### src/rtl/dataset_writer.sv
// rtl/dataset_writer.sv - 128x10 labelled-sample capture memory with load/full/clear FSM.
// Optional per-label histogram output enabled by DATASET_WRITER_HIST_EN.
module dataset_writer (
  input  logic        clk,
  input  logic        rst,
  input  logic        start,
  input  logic        finish,
  input  logic        clear,
  input  logic        sample_valid,
  input  logic [7:0]  sample_data,
  input  logic [1:0]  sample_label,
  output logic        sample_ready,
  input  logic [6:0]  rd_addr,
  output logic [9:0]  rd_data,
  output logic [7:0]  count,
  output logic        done,
  output logic [1:0]  state
`ifdef DATASET_WRITER_HIST_EN
  ,
  output logic [31:0] label_hist
`endif
);

  localparam logic [1:0] S_IDLE  = 2'b00;
  localparam logic [1:0] S_LOAD  = 2'b01;
  localparam logic [1:0] S_FULL  = 2'b10;
  localparam logic [1:0] S_CLEAR = 2'b11;

  logic [1:0] state_q, state_d;
  logic [7:0] count_q, count_d;
  logic [6:0] sweep_q, sweep_d;

  logic [9:0] mem [0:127];
  logic       wr_en;
  logic [6:0] wr_addr;
  logic [9:0] wr_data;
  logic       accept;
  logic       hist_clr;

  assign sample_ready = (state_q == S_LOAD) && !count_q[7];
  assign done         = (state_q == S_FULL);
  assign state        = state_q;
  assign count        = count_q;
  assign rd_data      = mem[rd_addr];

  always_comb begin
    state_d  = state_q;
    count_d  = count_q;
    sweep_d  = sweep_q;
    wr_en    = 1'b0;
    wr_addr  = count_q[6:0];
    wr_data  = {sample_label, sample_data};
    accept   = 1'b0;
    hist_clr = 1'b0;
    case (state_q)
      S_IDLE, S_FULL: begin
        if (clear) begin
          state_d  = S_CLEAR;
          sweep_d  = 7'd0;
          hist_clr = 1'b1;
        end else if (start) begin
          state_d  = S_LOAD;
          count_d  = 8'd0;
          hist_clr = 1'b1;
        end
      end
      S_LOAD: begin
        // An abort takes priority over any sample offered on the same edge.
        if (clear) begin
          state_d  = S_CLEAR;
          sweep_d  = 7'd0;
          hist_clr = 1'b1;
        end else begin
          if (sample_valid && sample_ready) begin
            accept  = 1'b1;
            wr_en   = 1'b1;
            count_d = count_q + 8'd1;
          end
          if (finish || (accept && (count_q == 8'd127))) begin
            state_d = S_FULL;
          end
        end
      end
      S_CLEAR: begin
        wr_en   = 1'b1;
        wr_addr = sweep_q;
        wr_data = 10'h000;
        sweep_d = sweep_q + 7'd1;
        if (sweep_q == 7'd127) begin
          state_d = S_IDLE;
          count_d = 8'd0;
        end
      end
      default: state_d = S_IDLE;
    endcase
  end

  always_ff @(posedge clk or negedge rst) begin
    if (!rst) begin
      state_q <= S_IDLE;
      count_q <= 8'd0;
      sweep_q <= 7'd0;
    end else begin
      state_q <= state_d;
      count_q <= count_d;
      sweep_q <= sweep_d;
    end
  end

  // Storage is deliberately outside the reset domain so contents survive a reset.
  always_ff @(posedge clk) begin
    if (wr_en) begin
      mem[wr_addr] <= wr_data;
    end
  end

`ifdef DATASET_WRITER_HIST_EN
  logic [3:0][7:0] hist_q, hist_d;

  always_comb begin
    hist_d = hist_q;
    if (hist_clr) begin
      hist_d = '0;
    end else if (accept) begin
      hist_d[sample_label] = hist_q[sample_label] + 8'd1;
    end
  end

  always_ff @(posedge clk or negedge rst) begin
    if (!rst) begin
      hist_q <= '0;
    end else begin
      hist_q <= hist_d;
    end
  end

  assign label_hist = hist_q;
`else
  logic unused_hist;
  assign unused_hist = accept ^ hist_clr;
`endif

endmodule

### config.mk
export PLATFORM = asap7
export DESIGN_NAME = dataset_writer
export DESIGN_NICKNAME = d
export VERILOG_FILES = /design/src/rtl/dataset_writer.sv
export SDC_FILE = /design/constraint.sdc
export NUM_CORES = 1
export LEC_CHECK = 0
export ABC_AREA = 1
export BUFFER_PORTS_ARGS = -buffer_cell BUFx4_ASAP7_75t_R
export CORE_MARGIN = 2
export CORE_UTILIZATION = 50
export CORNER = TC
export CTS_CLUSTER_DIAMETER = 8
export DETAILED_ROUTE_END_ITERATION = 7
export GPL_TIMING_DRIVEN = 0
export HOLD_SLACK_MARGIN = 6.0
export PLACE_DENSITY_LB_ADDON = 0.1
export SETUP_SLACK_MARGIN = 20.0
export SLEW_MARGIN = 40
export SYNTH_ARGS = -nofsm -noshare
export SYNTH_HDL_FRONTEND = slang
export SYNTH_SLANG_ARGS = --single-unit
### constraint.sdc
# times in ps, capacitances in fF
create_clock -name clk -period 410 [get_ports clk]
set_clock_uncertainty 20 [all_clocks]
set_input_delay 41 -clock clk [delete_from_list [all_inputs] [get_ports clk]]
set_output_delay 41 -clock clk [all_outputs]
set_load 0.5 [all_outputs]
==> impl_results.md <==
- Status: finished with violations
- Failing checks: negative setup slack
- Vias in the first global route: 64.1k
- Worst Path Arrival: a little over 400 ps
- Netlist cell types: 35
- Longest Clk Path Bufs: 3
- GRT overflow: 0
- DR iter-0 viols: ~1.6k
- Synth area leaders: DFFHQNx1, NAND2x1, NOR2x1, AOI21x1, AO21x1
- Die X: slightly below 50 um
- Largest net degree at the start of global routing: 22
- DRT Pass-1 Iters: 5
- Hold WC Path Type: primary input to flop
- Worst hold slack: roughly 30 ps
- CTS Sinks: between 1k and 1.5k
- Post-synth top area cell: DFFHQNx1
- Worst Setup End Kind: output port
- Ys Warns: 1
- Worst ir drop on vdd: between 0.006 and 0.007 V
- CTS Root Cell: BUFx16f
- Leak Pwr: roughly 1200 nW
- Fin Setup TNS: -1819 ps
- GR Util All Layers: 0.202
- Fin nets: ~8.7k
- Drt total wl: 41500 um
- WL M3: 18800 um
- Final period util: 1.14
- # DRC: 0
- Global-route wire length before repair: about 53000 um
- CTS Buf Count: around 110
- Setup ws final: -57.7 ps
- Synthesized flop and latch total: about 1.3k
- H-tree levels: 3
- Placer Congestion: 0.729
- Max_cap viols: 0
- Initial Util: 0.504
- Yosys top cell area share: 0.376
- Worst relative slew slack: 0.542
- Synthesized area: 992 sq um
- Total Power: between 15 and 20 mW
- ANT nets after route: 0
- DR WL/cell: 4.53 um
- Layout area overhead: 16.3%
- Die height: roughly 50 um
- Crit-path max FO: 10
- CORE AREA: 1970 sq um
- Min cycle time layout: between 400 and 500 ps
- Post-synthesis sequential area ratio: 0.383
- Vias: 80.8k
- Syn_area_per_cell: around 0.12 sq um
- Req. time, crit path: approximately 350 ps
- DRT M2 WL: 12900 um
- Cells after Synth: roughly 8k
- Final Hold Viols: 0
- Critical path type: primary input to output port
- FMAX: 2140 MHz
- M4 wire len: 7130 um
- N_diodes: 0
- CP startpoint kind: primary input
- Setup-failing EPs final: 330
- Fin. max-slew vios: 0
- Worst-skew pair later-pin latency: about 110 ps
- RSZ-0062 raised after global routing: true
- Dpl ws: -124 ps
- Slew @ Worst Pin: around 150 ps
- TritonCTS clock tree: done
- Share of cells above drive strength 1: 0.270
- I/O Buffers: 39
- Reg clk slew, reported paths: 18 ps
- Vias per cell: 8.83
- Io pins: 45
- Dpl hpwl: approximately 28000 um
- # rows: approximately 160
- Pwr dens: approximately 13000 nW/um^2
- Die area: ~2400 sq um
Yosys cell counts (all sizes together):
cell type	n
AND2	77
AND3	11
AO21	1094
AO32	4
AOI21	853
AOI211	1
AOI22	1
BUF	682
DFFASRHQN	17
DFFHQN	1280
INV	963
NAND2	1285
NOR2	1159
OA21	432
OA22	1
OAI21	312
OR2	16
OR3	2
TIEHI	1
XOR2	5
cell usage in the layout, fill, tap and decap left out, types with 3 or more instances in the layout:
master           n
INVx6           10
AO21x1         920
DFFASRHQNx1     17
OR2x2           16
CKINVDCx9p33     4
BUFx4           35
AND2x4          28
INVx2           13
BUFx24         113
BUFx3          195
INVx4            5
AND2x2          46
BUFx6f         369
INVx3           15
AO32x1           4
INVx1          932
NOR2x2         220
AND3x1          10
DFFHQNx1      1280
OA21x2         432
NAND2x1       1096
BUFx16f         12
OAI21x1        312
BUFx10          14
NAND2x2        189
CKINVDCx5p33     6
XOR2x2           5
INVx8            7
AND2x6           3
NOR2x1         940
CKINVDCx6p67     6
BUFx5           15
BUFx12f         52
BUFx2          208
AOI21x1        853
AO21x2         174
BUFx4f         140
INVx5           19
TIEHIx1         17
timing repair:
item	4_1_cts	5_1_grt
setup buffers	111	32
gates cloned	91	12
pin swaps	165	114
setup endpoints to repair	1290	1285
hold endpoints to repair	53	0
resized for setup	1036	474
hold buffers	42	0
layer usage:
layer  vias up  track usage  part of all wire
M1       26600            -                 -
M7           -            0            0.0033
M3        7920        0.392              0.45
M5         101       0.0708             0.060
M2       44900        0.417              0.31
M4        1241        0.112              0.17
M6          23            0            0.0025
power breakdown:
| group | internal (mW) | switching, mW |
|---|---|---|
| Sequential | 5.12 | 0.426 |
| Combinational | 1.92 | 3.09 |
| Clock | 3.12 | 1.78 |
| Total | 10.2 | 5.30 |
cells by family (layout without fill, tap and decap cells):
group | count (synthesis) | count (layout) | share of synthesized area
compound gates | 2698 | 2698 | 0.281
xor+xnor | 5 | 5 | 0.000808
buf+inv | 1645 | 2176 | 0.105
flops | 1297 | 1297 | 0.383
other cells | 1 | 17 | 0.0000441
simple gates | 2550 | 2551 | 0.230
through the flow:
step,util,instances,area [sq um]
2_1_floorplan,-,8212,993
6_report,0.586,9155,1150
3_3_place_gp,0.513,8662,1010
3_5_place_dp,0.513,8664,1010
5_1_grt,0.586,9155,1150
4_1_cts,0.573,9112,1130
flip-flops by register name, indices dropped and copies added, names as in the netlist:
register,cells
mem,1280
sweep_q,7
state,2
count,8
worst paths after layout:
kind                                 startpoint                    to  slack [ps]  depth (start not counted)
setup / recovery                     rd_addr[0]            rd_data[8]         -58                         13
hold / removal                   sample_data[2]  mem[39][2]$_DFFE_PP_          30                          5
setup reg to reg           state[1]$_DFFE_PN0P_  mem[65][5]$_DFFE_PP_         -16                         13
hold reg to reg            mem[73][4]$_DFFE_PP_  mem[73][4]$_DFFE_PP_          43                          2
max in group asynchronous                   rst  state[0]$_DFFE_PN0P_         302                          8
min in group asynchronous                   rst  count[7]$_DFFE_PN0P_          33                          8
layout make-up:
cell class / instances / area [sq um]
Tap cell: 411 / 12.0
Multi-Input combinational cell: 5254 / 529
Tie cell: 17 / 0.744
Fill cell: 10500 / 814
Buffer: 681 / 80.9
Clock inverter: 60 / 11.8
Clock buffer: 144 / 55.1
Inverter: 963 / 43.3
Timing Repair Buffer: 328 / 41.5
Sequential cell: 1297 / 380
worst max-delay path: stages:
cell     delay [ps]
BUFx4            27
INVx4            16
BUFx2            31
BUFx3            45
OA21x2           38
NAND2x1          11
NAND2x1          23
AOI21x1          22
OAI21x1          29
AOI21x1          16
OAI21x1          30
NAND2x1          28
BUFx4f           26
Power figures use the tool's default switching activity.
